`src/rtl/matrix_transpose_sched.sv`:
```
// matrix_transpose_sched: sequencing controller for the matrix transpose engine.
// Loads one NUM_MG x NUM_PE chunk row-major from the input stream, triggers the
// engine, waits for completion and drains the result row-major. It repeats this
// for num_chunks chunks, stepping the chunk address by CHUNK_SIZE each time.
// Optional build macro: MT_SCHED_WATCHDOG_EN adds a WAIT-state watchdog that
// sets the sticky err flag and abandons the job after TIMEOUT_CYCLES cycles.
//
// state | meaning
// ------+-----------------------------------------------------------
// IDLE  | waiting for start; job parameters captured on start
// LOAD  | accepting elements and writing them into the input array
// TRIG  | one-cycle engine trigger (eng_ctrl / eng_in_val)
// WAIT  | waiting for the engine completion pulse
// DRAIN | streaming the engine output array row-major
// NEXT  | chunk_done pulse; advance to next chunk or finish the job
module matrix_transpose_sched #(
    parameter int DATA_WIDTH     = 64,
    parameter int NUM_MG         = 64,
    parameter int NUM_PE         = NUM_MG,
    parameter int ADDR_WIDTH     = 64,
    parameter int CHUNK_SIZE     = 64,
    parameter int CNT_WIDTH      = 16,
    parameter int TIMEOUT_CYCLES = 1024,
    localparam int IW = $clog2(NUM_MG),
    localparam int JW = $clog2(NUM_PE)
) (
    input  logic                  clk,
    input  logic                  rst,
    input  logic                  start,
    input  logic [ADDR_WIDTH-1:0] base_addr,
    input  logic [CNT_WIDTH-1:0]  num_chunks,
    output logic                  busy,
    input  logic                  in_valid,
    output logic                  in_ready,
    input  logic [DATA_WIDTH-1:0] in_data,
    output logic                  load_we,
    output logic [IW-1:0]         load_sel_i,
    output logic [JW-1:0]         load_sel_j,
    output logic [DATA_WIDTH-1:0] load_data,
    output logic                  eng_ctrl,
    output logic                  eng_in_val,
    output logic [ADDR_WIDTH-1:0] eng_base_addr,
    output logic [ADDR_WIDTH-1:0] eng_chunk_addr,
    input  logic                  eng_out_val,
    output logic [IW-1:0]         rd_sel_i,
    output logic [JW-1:0]         rd_sel_j,
    input  logic [DATA_WIDTH-1:0] rd_data,
    output logic                  out_valid,
    input  logic                  out_ready,
    output logic [DATA_WIDTH-1:0] out_data,
    output logic                  out_last,
    output logic                  chunk_done,
    output logic                  err
);

    typedef enum logic [2:0] {
        S_IDLE, S_LOAD, S_TRIG, S_WAIT, S_DRAIN, S_NEXT
    } state_t;

    state_t                state;
    logic [IW-1:0]         row_idx;
    logic [JW-1:0]         col_idx;
    logic [CNT_WIDTH-1:0]  chunk_idx;
    logic [CNT_WIDTH-1:0]  num_chunks_q;
    logic [ADDR_WIDTH-1:0] base_q;
    logic [ADDR_WIDTH-1:0] chunk_addr_q;
    logic                  row_last;
    logic                  col_last;

    assign row_last = (row_idx == IW'(NUM_MG - 1));
    assign col_last = (col_idx == JW'(NUM_PE - 1));

    assign busy           = (state != S_IDLE);
    assign eng_in_val     = eng_ctrl;
    assign eng_base_addr  = base_q;
    // Running sum instead of chunk_idx*CHUNK_SIZE; identical modulo 2^ADDR_WIDTH.
    assign eng_chunk_addr = chunk_addr_q;
    // The read select is the live index, so it holds still while out_ready is low.
    assign rd_sel_i       = row_idx;
    assign rd_sel_j       = col_idx;
    assign out_data       = out_valid ? rd_data : '0;
    assign out_last       = out_valid & row_last & col_last;

`ifdef MT_SCHED_WATCHDOG_EN
    localparam int WD_W = (TIMEOUT_CYCLES > 1) ? $clog2(TIMEOUT_CYCLES) : 1;
    logic [WD_W-1:0] wd_cnt;
    logic            wd_expired;
    assign wd_expired = (wd_cnt == '0);
`else
    logic unused_timeout;
    assign unused_timeout = |TIMEOUT_CYCLES;
    assign err = 1'b0;
`endif

    // Sequencer FSM with registered strobes, indices and job context.
    always_ff @(posedge clk or negedge rst) begin
        if (!rst) begin
            state        <= S_IDLE;
            row_idx      <= '0;
            col_idx      <= '0;
            chunk_idx    <= '0;
            num_chunks_q <= '0;
            base_q       <= '0;
            chunk_addr_q <= '0;
            in_ready     <= 1'b0;
            load_we      <= 1'b0;
            load_sel_i   <= '0;
            load_sel_j   <= '0;
            load_data    <= '0;
            eng_ctrl     <= 1'b0;
            out_valid    <= 1'b0;
            chunk_done   <= 1'b0;
`ifdef MT_SCHED_WATCHDOG_EN
            wd_cnt       <= '0;
            err          <= 1'b0;
`endif
        end else begin
            load_we    <= 1'b0;
            eng_ctrl   <= 1'b0;
            chunk_done <= 1'b0;
            case (state)
                S_IDLE: begin
                    if (start) begin
                        base_q       <= base_addr;
                        chunk_addr_q <= base_addr;
                        num_chunks_q <= (num_chunks == '0) ? CNT_WIDTH'(1) : num_chunks;
                        chunk_idx    <= '0;
                        row_idx      <= '0;
                        col_idx      <= '0;
                        in_ready     <= 1'b1;
                        state        <= S_LOAD;
`ifdef MT_SCHED_WATCHDOG_EN
                        err          <= 1'b0;
`endif
                    end
                end
                S_LOAD: begin
                    if (in_valid && in_ready) begin
                        load_we    <= 1'b1;
                        load_sel_i <= row_idx;
                        load_sel_j <= col_idx;
                        load_data  <= in_data;
                        if (row_last && col_last) begin
                            row_idx  <= '0;
                            col_idx  <= '0;
                            in_ready <= 1'b0;
                            state    <= S_TRIG;
                        end else if (col_last) begin
                            col_idx <= '0;
                            row_idx <= row_idx + IW'(1);
                        end else begin
                            col_idx <= col_idx + JW'(1);
                        end
                    end
                end
                S_TRIG: begin
                    eng_ctrl <= 1'b1;
                    state    <= S_WAIT;
`ifdef MT_SCHED_WATCHDOG_EN
                    wd_cnt   <= WD_W'(TIMEOUT_CYCLES - 1);
`endif
                end
                S_WAIT: begin
                    if (eng_out_val) begin
                        row_idx   <= '0;
                        col_idx   <= '0;
                        out_valid <= 1'b1;
                        state     <= S_DRAIN;
                    end
`ifdef MT_SCHED_WATCHDOG_EN
                    else if (wd_expired) begin
                        err   <= 1'b1;
                        state <= S_IDLE;
                    end else begin
                        wd_cnt <= wd_cnt - WD_W'(1);
                    end
`endif
                end
                S_DRAIN: begin
                    if (out_ready) begin
                        if (row_last && col_last) begin
                            out_valid  <= 1'b0;
                            chunk_done <= 1'b1;
                            state      <= S_NEXT;
                        end else if (col_last) begin
                            col_idx <= '0;
                            row_idx <= row_idx + IW'(1);
                        end else begin
                            col_idx <= col_idx + JW'(1);
                        end
                    end
                end
                S_NEXT: begin
                    chunk_idx <= chunk_idx + CNT_WIDTH'(1);
                    if (chunk_idx + CNT_WIDTH'(1) == num_chunks_q) begin
                        state <= S_IDLE;
                    end else begin
                        chunk_addr_q <= chunk_addr_q + ADDR_WIDTH'(CHUNK_SIZE);
                        row_idx      <= '0;
                        col_idx      <= '0;
                        in_ready     <= 1'b1;
                        state        <= S_LOAD;
                    end
                end
                default: state <= S_IDLE;
            endcase
        end
    end

endmodule

```
`config.mk`:
```
export PLATFORM = asap7
export DESIGN_NAME = matrix_transpose_sched
export DESIGN_NICKNAME = d
export VERILOG_FILES = /design/src/rtl/matrix_transpose_sched.sv
export SDC_FILE = /design/constraint.sdc
export NUM_CORES = 1
export LEC_CHECK = 0
export ABC_AREA = 1
export BUFFER_PORTS_ARGS = -buffer_cell BUFx2_ASAP7_75t_R
export CORE_ASPECT_RATIO = 1.1
export CORE_MARGIN = 0.75
export CORE_UTILIZATION = 35
export CORNER = WC
export DETAILED_ROUTE_END_ITERATION = 10
export GPL_ROUTABILITY_DRIVEN = 0
export PLACE_DENSITY = 0.59
export SLEW_MARGIN = 20
export SYNTH_ARGS = -nofsm -noshare
export SYNTH_HDL_FRONTEND = slang
export SYNTH_SLANG_ARGS = --single-unit
```
`constraint.sdc`:
```
# times in ps, capacitances in fF
create_clock -name clk -period 640 [get_ports clk]
set_input_delay 128 -clock clk [delete_from_list [all_inputs] [get_ports clk]]
set_output_delay 128 -clock clk [all_outputs]
set_load 2 [all_outputs]
```
# == Word-level counts from Yosys, hierarchy flattened ==
# Index checks and enable logic that the tools add are counted.
# word_totals
out_inout_bits,289
input_bits,214
register_bits,256
wordCells,98
# op_classes
bitwise_logic,2
n_mux,44
eq_ne,16
reduce_logical,17
addsub,4
# ops
cell,count
$mux W64,3
$pmux W64 S2,1
$mux W6,13
$add A64 B7 Y64 const B,1
$pmux W6 S5,2
$mux W16,2
$pmux W16 S2,1
$mux W3,6
$pmux W3 S6,1
$add A16 B1 Y16 const B,1
$eq A16 B16 Y1,1
$logic_not A16 Y1,1
$ne A2 B2 Y1 const B,8
$mux W1,13
$add A6 B1 Y6 const B,2
$eq A6 B6 Y1 const B,2
$reduce_and A7 Y1,1
$eq A3 B2 Y1 const B,2
$eq A3 B3 Y1 const B,2
$reduce_and A2 Y1,3
$reduce_and A6 Y1,1
$reduce_bool A3 Y1,2
$reduce_and A5 Y1,1
$reduce_bool A5 Y1,1
other kinds (9),12

# == Logic depth before layout (Yosys ltp) ==
# Gate-level depths: netlist of the first run.
# depth
depth_word,5
ltp_mapped,17
ltp_nobuf,14

# == Worst setup path before layout of the first run ==
# No wires, ideal clock.
# synth_timing
path_kind,register to register
from,reg chunk_idx[1]
to,"reg chunk_addr_q[39], in the netlist eng_chunk_addr[39]"
period_less_slack_ps,624.2
required_ps,603.1
setup_time_ps,36.9
slack_ps,15.8
arrival_time_ps,587.3
stages_incl_launch_ff,15
path_buffers,2
path_cell_list,DFFASRHQNx1 NOR2x2 NAND2x2 NOR2x2 AOI21x1 NOR2x1 XOR2x2 NOR2x1 NAND3x2 NOR2x2 AOI21x1 BUFx10 BUFx12f NAND2x2 NAND2x2
# synth_between
elab_chain_cells,4
# synth_lines
item,line_no,rtl
start: declaration,63,logic [CNT_WIDTH-1:0] chunk_idx;
start signal: assignment,194,chunk_idx <= chunk_idx + CNT_WIDTH'(1);
$add A16 B1 Y16,195,if (chunk_idx + CNT_WIDTH'(1) == num_chunks_q) begin
$eq A16 B16 Y1,195,
$ne A2 B2 Y1 (no line),--,
$reduce_and A3 Y1 (no line),--,
end signal: assignment,125,chunk_addr_q <= base_addr;
end signal: assignment,198,chunk_addr_q <= chunk_addr_q + ADDR_WIDTH'(CHUNK_SIZE);
end: declaration,66,logic [ADDR_WIDTH-1:0] chunk_addr_q;
# No other way between the ends.
# A chain may end at the register's enable or synchronous reset.

# == Final worst setup path of the first run ==
# layout_timing
from,reg chunk_idx[1]
to,"reg chunk_addr_q[40], in the netlist eng_chunk_addr[40]"
# Same word-level chain as after synthesis.

==> results of run 1 <==
[final timing paths]
path | endpoint | slack (ps) | startpoint | depth (start not counted)
min in group asynchronous | load_data[32]$_DFFE_PN0P_ | 31 | rst | 2
worst min register to register | num_chunks_q[0]$_DFFE_PN0P_ | 88 | num_chunks_q[0]$_DFFE_PN0P_ | 1
worst max register to register | eng_chunk_addr[40]$_DFFE_PN0P_ | -9 | chunk_idx[1]$_DFFE_PN0P_ | 16
max in group asynchronous | num_chunks_q[9]$_DFFE_PN0P_ | 424 | rst | 3
worst min-delay path | num_chunks_q[3]$_DFFE_PN0P_ | 30 | num_chunks[3] | 2
worst max-delay path | eng_chunk_addr[40]$_DFFE_PN0P_ | -9 | chunk_idx[1]$_DFFE_PN0P_ | 16
[layer usage]
layer / track usage, % / share of wire, % / up-vias
M3: 18.5 / 45 / 1088
M7: 0 / 0 / -
M1: - / - / 6694
M4: 3.72 / 13 / 271
M5: 2.59 / 4.2 / 6
M2: 22.8 / 38 / 9650
M6: 0 / 0 / 0
[per-stage QoR]
step	area [um2]	hold WS [ps]	std cells	total power [uW]	utilization [%]
floorplan	244	85.1	2005	372	-
global placement	286	90.4	2691	419	43.5
detailed placement	286	90.3	2691	419	43.5
CTS	295	3.29	2733	713	44.9
global route	296	19.9	2744	734	45.1
finish	296	29.6	2744	708	45.1
[power by group through the flow]
stage	clock network [uW]	logic, uW	registers [uW]
2_1_floorplan	0	64.7	307
3_3_place_gp	0	110	308
3_5_place_dp	0	111	308
4_1_cts	298	114	302
5_1_grt	309	122	303
6_report	291	115	302
[synthesized netlist by cell type (18+ instances only)]
cell type	number	area [um2]
AO21x1_ASAP7_75t_R	215	18.8
AND2x2_ASAP7_75t_R	131	11.5
NOR2x1_ASAP7_75t_R	235	20.6
XOR2x2_ASAP7_75t_R	43	6.90
AND3x1_ASAP7_75t_R	41	3.59
DFFASRHQNx1_ASAP7_75t_R	256	97.0
NAND2x1_ASAP7_75t_R	118	10.3
NAND2x2_ASAP7_75t_R	105	15.3
INVx1_ASAP7_75t_R	286	12.5
AOI21x1_ASAP7_75t_R	19	2.22
NAND3x1_ASAP7_75t_R	18	2.89
BUFx2_ASAP7_75t_R	81	5.90
OAI21x1_ASAP7_75t_R	123	14.3
[logic make-up (layout without fill, tap and decap cells)]
kind of cell / count (synthesis) / after routing / synth area share, %
DFF: 256 / 256 / 41.7
other: 2 / 257 / 0.0376
AOI/OAI and AO/OA: 389 / 389 / 16.9
buffers and inverters: 377 / 918 / 8.72
xor gates and xnor gates: 46 / 46 / 3.17
and+or+nand+nor: 680 / 680 / 29.5
[timing repair]
action,4_1_cts,5_1_grt
hold buffers,0,1
gates cloned,1,1
endpoints found under the hold margin,0,5
gates resized for setup,31,14
setup buffers,13,9
endpoints found under the setup margin,58,72
pin swaps,15,14
[sequential cells by signal (all words and copies together) (netlist names), 3 cells and up]
register        flops
load_sel_i          6
eng_base_addr      64
rd_sel_j            6
chunk_idx          16
eng_chunk_addr     64
num_chunks_q       16
load_sel_j          6
rd_sel_i            6
load_data          64
state               3
[worst max-delay path, stage by stage (launching register included)]
cell and delay (ps):
DFFASRHQNx1_ASAP7_75t_R 119, NOR2x2_ASAP7_75t_R 46, NAND2x2_ASAP7_75t_R 29, BUFx3_ASAP7_75t_R 34
OAI21x1_ASAP7_75t_R 25, NAND2x1_ASAP7_75t_R 24, NOR2x1_ASAP7_75t_R 27, NOR3x1_ASAP7_75t_R 35
NAND2x2_ASAP7_75t_R 27, NOR2x2_ASAP7_75t_R 19, NAND2x2_ASAP7_75t_R 24, NOR2x2_ASAP7_75t_R 19
AOI21x1_ASAP7_75t_R 43, BUFx6f_ASAP7_75t_R 55, BUFx12f_ASAP7_75t_R 38, NAND2x2_ASAP7_75t_R 17
NAND2x2_ASAP7_75t_R 15
[cell usage in the layout (no fill, tap or decap), types with 3 or more instances in the layout]
| cell | n |
|---|---|
| BUFx3_ASAP7_75t_R | 17 |
| INVx2_ASAP7_75t_R | 5 |
| NAND2x1_ASAP7_75t_R | 107 |
| AO21x1_ASAP7_75t_R | 215 |
| AOI21x1_ASAP7_75t_R | 19 |
| BUFx12f_ASAP7_75t_R | 6 |
| NOR2x1_ASAP7_75t_R | 234 |
| TIEHIx1_ASAP7_75t_R | 256 |
| NOR2x2_ASAP7_75t_R | 11 |
| NAND2x2_ASAP7_75t_R | 116 |
| AO22x1_ASAP7_75t_R | 10 |
| INVx1_ASAP7_75t_R | 282 |
| XOR2x2_ASAP7_75t_R | 43 |
| NAND3x1_ASAP7_75t_R | 17 |
| OA21x2_ASAP7_75t_R | 10 |
| INVx4_ASAP7_75t_R | 3 |
| AND2x2_ASAP7_75t_R | 131 |
| AO32x1_ASAP7_75t_R | 7 |
| BUFx8_ASAP7_75t_R | 7 |
| BUFx5_ASAP7_75t_R | 3 |
| BUFx2_ASAP7_75t_R | 559 |
| AND3x1_ASAP7_75t_R | 41 |
| NOR3x1_ASAP7_75t_R | 7 |
| OAI21x1_ASAP7_75t_R | 123 |
| BUFx6f_ASAP7_75t_R | 15 |
| OR3x1_ASAP7_75t_R | 4 |
| XNOR2x2_ASAP7_75t_R | 3 |
| DFFASRHQNx1_ASAP7_75t_R | 256 |
| OAI22x1_ASAP7_75t_R | 4 |
| BUFx16f_ASAP7_75t_R | 14 |
[area by class of cell]
type	count	area, um2	area share [%]
Clock buffer	21	5.61	1.89
Tie cell	257	11.2	3.79
Timing Repair Buffer	601	46.7	15.7
Clock inverter	8	1.04	0.349
Inverter	288	12.7	4.29
Tap cell	198	5.77	1.95
Sequential cell	256	97.0	32.8
Multi-Input combinational cell	1115	116	39.2
==> results.md, run 1 <==
* Vias in the first global route at 16360
* Die outline area at 744 um2
* Diodes inserted at 0
* Category of the worst setup path launch point: flop
* Max IR drop VDD at 1.46 mV
* Amount of wire on M3 after detailed routing at 2780 um
* First drt pass iteration count at 6
* Overall routing resource usage at 9.67%
* Drt initial violations at 302
* Violations in the final reports: setup timing
* Die outline width at 26.1 um
* Gate count after technology mapping at 1750
* Portion of the clock cycle consumed by the worst path in the final layout at 101%
* Routed length on M4 at 779 um
* TritonCTS clock tree: done
* Count of unique library cells instantiated by Yosys at 35
* Dpl hpwl at 4840 um
* Portion of the post-synthesis area used by sequential elements at 41.7%
* Internal portion of total power at 492 uW
* Unrepaired setup endpoints after global routing: yes
* Proportion of register bits with asynchronous set or reset after synthesis at 100%
* Clock tree root buffer cell: BUFx8_ASAP7_75t_R
* Mapped cell area at 233 um2
* FILL cells at 3479
* Per-instance average area after synthesis at 0.133 um2
* Share of power burned in combinational logic at 16.2%
* Arrival time of the worst setup path at 734 ps
* Drt total wl at 6190 um
* Number of synthesized register bits at 256
* Sequential share of power at 42.6%
* I/O pin cnt at 503
* Sum of negative setup slack at -145 ps
* Number of failing hold endpoints at the final stage at 0
* Placement-stage worst setup slack at -11.7 ps
* Clock latency on the worst-skew pair at 128 ps
* Critical Path RT at 725 ps
* Post-CTS clock slew at the launch and capture registers of the worst setup and hold paths at 28 ps
* Vert. Die Dim at 28.5 um
* Final worst-path setup slack at -8.50 ps
* Growth of design area from synthesis to finish at 27.4%
* Total via count after detailed routing at 17709
* Layout Skew at 16.2 ps
* Detailed-route vias per instance at 6.45
* Sw frac at 30.0%
* Number of warnings printed during yosys synthesis at 1
* Fmax at 1540 MHz
* Status: complete, but fails checks
* Starting utilization of the core area at 35.4%
* Final global-route overflow total at 0
* First-pass GRT wire length at 9230 um
* Maximum number of pins on one net before global-route repair at 73
* Prevailing post-synth register cell: DFFASRHQNx1_ASAP7_75t_R
* Worst min-delay path category: in -> reg
* Final antenna-violating net count at 0
* Maximum fanout along the worst path at 7
* CTS sink cnt at 256
* Leakage power total at 3.44 uW
* MaxCap Viol Count at 0
* Proportion of power drawn by the clock network at 41.1%
* Proportion of layout cells with a drive suffix above 1 at 37.6%
* Number of CTS-inserted buffers at 17
* Worst Path Class, Setup: reg -> reg
* Per-cell routed wire length at 2.25 um
* Capturing element type of the critical path: flop
* Count of H-tree levels built during CTS at 1
* IO Port Bufs at 501
* Fin. max-slew vios at 0
* Core box area at 657 um2
* Time the final worst path needs with I/O delays and setup at 649 ps
* Maximum buffer depth of the clock tree at 3
* Placement row count at 99
* Switching pwr at 212 uW
* Actual slew at the worst max-slew pin at 245 ps
* Residual DRC at 0
* M2 Routed Length at 2360 um
* Setup Viol. Count Final at 32
* Relative slew slack at 23.4%
* Power density normalized to cell area at 2390 nW/um2
* Number of nets at the end of the flow at 2750
(Power assumes the default switching activity.)
==> run 2: changes to the inputs <==
--- a/config.mk
+++ b/config.mk
@@ -13,7 +13,8 @@
 export CORNER = WC
 export DETAILED_ROUTE_END_ITERATION = 10
 export GPL_ROUTABILITY_DRIVEN = 0
-export PLACE_DENSITY = 0.59
+export PLACE_DENSITY = 0.57
+export SKIP_LAST_GASP = 1
 export SLEW_MARGIN = 20
 export SYNTH_ARGS = -nofsm -noshare
 export SYNTH_HDL_FRONTEND = slang
==> constraint.sdc (replaced) <==
# times in ps, capacitances in fF
create_clock -name clk -period 670 [get_ports clk]
set_input_delay 134 -clock clk [delete_from_list [all_inputs] [get_ports clk]]
set_output_delay 134 -clock clk [all_outputs]
set_load 2 [all_outputs]
==> run 2 against run 1 <==
The flow now finishes without violations. Hold slack worse by 16 ps. Combinational power is 7% lower. Flip-flop and latch count stayed put. Final cell count is 0.51% lower. Design area is 0.54% lower. First-iteration DRC count is 21% higher. Sequential power is 4% lower. Register-to-register slack better by 30 ps. Sequential share of layout area is 0.18 points higher. Non-clock buffer count is 15 lower. Critical path type unchanged. Largest power group unchanged.
==> results.md, run 2 (synthesized netlist as in run 1, its figures left out) <==
* Core box area at 657 um2
* Max IR drop VDD at 1.26 mV
* Maximum number of pins on one net before global-route repair at 90
* Relative slew slack at 31.3%
* Drt total wl at 6180 um
* Worst-path cell with the longest stage delay: DFFASRHQNx1_ASAP7_75t_R
* Per-cell routed wire length at 2.26 um
* Final std cells w/o fill at 2730
* IO Port Bufs at 501
* Setup Viol. Count Final at 0
* Final hold slack at 13.4 ps
* Category of the worst setup path launch point: flop
* Vert. Die Dim at 28.5 um
* First drt pass iteration count at 4
* MaxCap Viol Count at 0
* M4 layer usage reported by global route at 3.63%
* Unrepaired setup endpoints after global routing: yes
* Number of nets at the end of the flow at 2735
* Count of H-tree levels built during CTS at 1
* Detailed-route vias per instance at 6.45
* Most common cell after layout, fill and taps aside: BUFx2_ASAP7_75t_R
* Routing usage on M2 at 22.4%
* Overall routing resource usage at 9.63%
* Clock latency on the worst-skew pair at 127 ps
* Buffers and inverters on the worst path at 4
* Clock tree root buffer cell: BUFx8_ASAP7_75t_R
* Crit path cell chain: NOR2x2, BUFx2, AOI21x1, INVx1, NAND3x1, NAND2x1, NOR3x1, NAND2x2, NOR2x2, NAND2x2, NOR2x2, AOI21x1, BUFx6f, BUFx4f, NAND2x1, NAND2x1
* Starting utilization of the core area at 35.4%
* Capturing element type of the critical path: flop
* Diodes inserted at 0
* Busiest grt layer: M2
* Time the final worst path needs with I/O delays and setup at 649 ps
* Vias in the first global route at 16403
* Final global-route overflow total at 0
* Maximum buffer depth of the clock tree at 3
* First-pass GRT wire length at 9180 um
* Global Route M3 Usage at 18.9%
* Largest stage delay, worst path at 118 ps
* Growth of design area from synthesis to finish at 26.7%
* Status: finished clean
* Worst min-delay path category: in -> async
* Critical Path RT at 756 ps
* Residual DRC at 0
* M2 Routed Length at 2360 um
* Final worst-path setup slack at 21.3 ps
* Final antenna-violating net count at 0
* Total via count after detailed routing at 17619
* TritonCTS clock tree: done
* Placement row count at 99
* Die outline width at 26.1 um
* I/O pin cnt at 503
* CP top delay family: simple AND/OR/NAND/NOR gates
* Leading cell types in the layout, fill and taps excluded: BUFx2_ASAP7_75t_R (545), INVx1_ASAP7_75t_R (282), DFFASRHQNx1_ASAP7_75t_R (256), TIEHIx1_ASAP7_75t_R (256), NOR2x1_ASAP7_75t_R (233)
* Dpl hpwl at 4850 um
* Number of failing hold endpoints at the final stage at 0
* Proportion of layout cells with a drive suffix above 1 at 36.9%
* Number of CTS-inserted buffers at 17
* Layout Skew at 14.0 ps
* Actual slew at the worst max-slew pin at 220 ps
* Power density normalized to cell area at 2290 nW/um2
* Worst Path Class, Setup: reg -> reg
* Post-CTS clock slew at the launch and capture registers of the worst setup and hold paths at 23 ps
* Portion of the clock cycle consumed by the worst path in the final layout at 96.8%
* Leakage power total at 3.44 uW
* CTS sink cnt at 256
* Fin. max-slew vios at 0
* Placement-stage worst setup slack at -6.23 ps
* Arrival time of the worst setup path at 735 ps
* Maximum fanout along the worst path at 8
* Die outline area at 744 um2
* Amount of wire on M3 after detailed routing at 2820 um
* Drt initial violations at 365
* Routed length on M4 at 755 um
* Number of placed instances, taps included at 2675
* Fmax at 1540 MHz
## run 2: report_power, final
part	switching [uW]	internal, uW
combinational	58.2	46.2
sequential	8.43	280
clock	133	147
## run 2: worst reg2reg max path, stage by stage (launching register included)
cell and delay (ps):
DFFASRHQNx1_ASAP7_75t_R 118, NOR2x2_ASAP7_75t_R 48, BUFx2_ASAP7_75t_R 46, AOI21x1_ASAP7_75t_R 22
INVx1_ASAP7_75t_R 29, NAND3x1_ASAP7_75t_R 20, NAND2x1_ASAP7_75t_R 33, NOR3x1_ASAP7_75t_R 35
NAND2x2_ASAP7_75t_R 26, NOR2x2_ASAP7_75t_R 19, NAND2x2_ASAP7_75t_R 24, NOR2x2_ASAP7_75t_R 23
AOI21x1_ASAP7_75t_R 24, BUFx6f_ASAP7_75t_R 41, BUFx4f_ASAP7_75t_R 57, NAND2x1_ASAP7_75t_R 25
NAND2x1_ASAP7_75t_R 19
## run 2: area by class of cell
cell class | count | area [um2]
Clock inverter | 7 | 0.656
Fill cell | 3551 | 362
Multi-Input combinational cell | 1115 | 116
Inverter | 288 | 12.7
Clock buffer | 23 | 5.89
Tap cell | 198 | 5.77
Tie cell | 257 | 11.2
Sequential cell | 256 | 97.0
Timing Repair Buffer | 586 | 45.8
## run 2: worst paths after layout
path                                             start                       endpoint  slack [ps]  cells past startpoint
max                           chunk_idx[0]$_DFFE_PN0P_  eng_chunk_addr[6]$_DFFE_PN0P_          21                     16
min                                                rst      load_data[34]$_DFFE_PN0P_          13                      1
max reg2reg                   chunk_idx[0]$_DFFE_PN0P_  eng_chunk_addr[6]$_DFFE_PN0P_          21                     16
min reg2reg                num_chunks_q[0]$_DFFE_PN0P_    num_chunks_q[0]$_DFFE_PN0P_          88                      1
max in group asynchronous                          rst      load_sel_j[3]$_DFFE_PN0P_         469                      2
min in group clk                             out_ready           chunk_done$_DFF_PN0_          33                      2
## run 2: per-layer routing
metal  part of all wire [%]  up-vias
M2                       38     9587
M3                       46     1077
M4                       12      284
M1                        -     6667
M5                      3.9        4
M7                        0        -
M6                        0        0
## run 2: stage by stage
| stage | power, uW | utilization, % | area [um2] | TNS, ps |
|---|---|---|---|---|
| 6_report | 676 | 44.9 | 295 | 0 |
| 5_1_grt | 700 | 44.9 | 295 | -4.46 |
| 4_1_cts | 682 | 44.4 | 291 | -176 |
| 3_5_place_dp | 400 | 43.3 | 284 | -73.2 |
| 3_3_place_gp | 399 | 43.3 | 284 | 0 |
| 2_1_floorplan | 355 | - | 244 | 0 |
## run 2: repair_timing
action / in CTS / in global routing
cloned: 0 / 4
setup buffers: 4 / 13
setup endpoints to repair: 39 / 68
resized for setup: 7 / 23
hold buffers: 0 / 0
pin swaps: 1 / 7
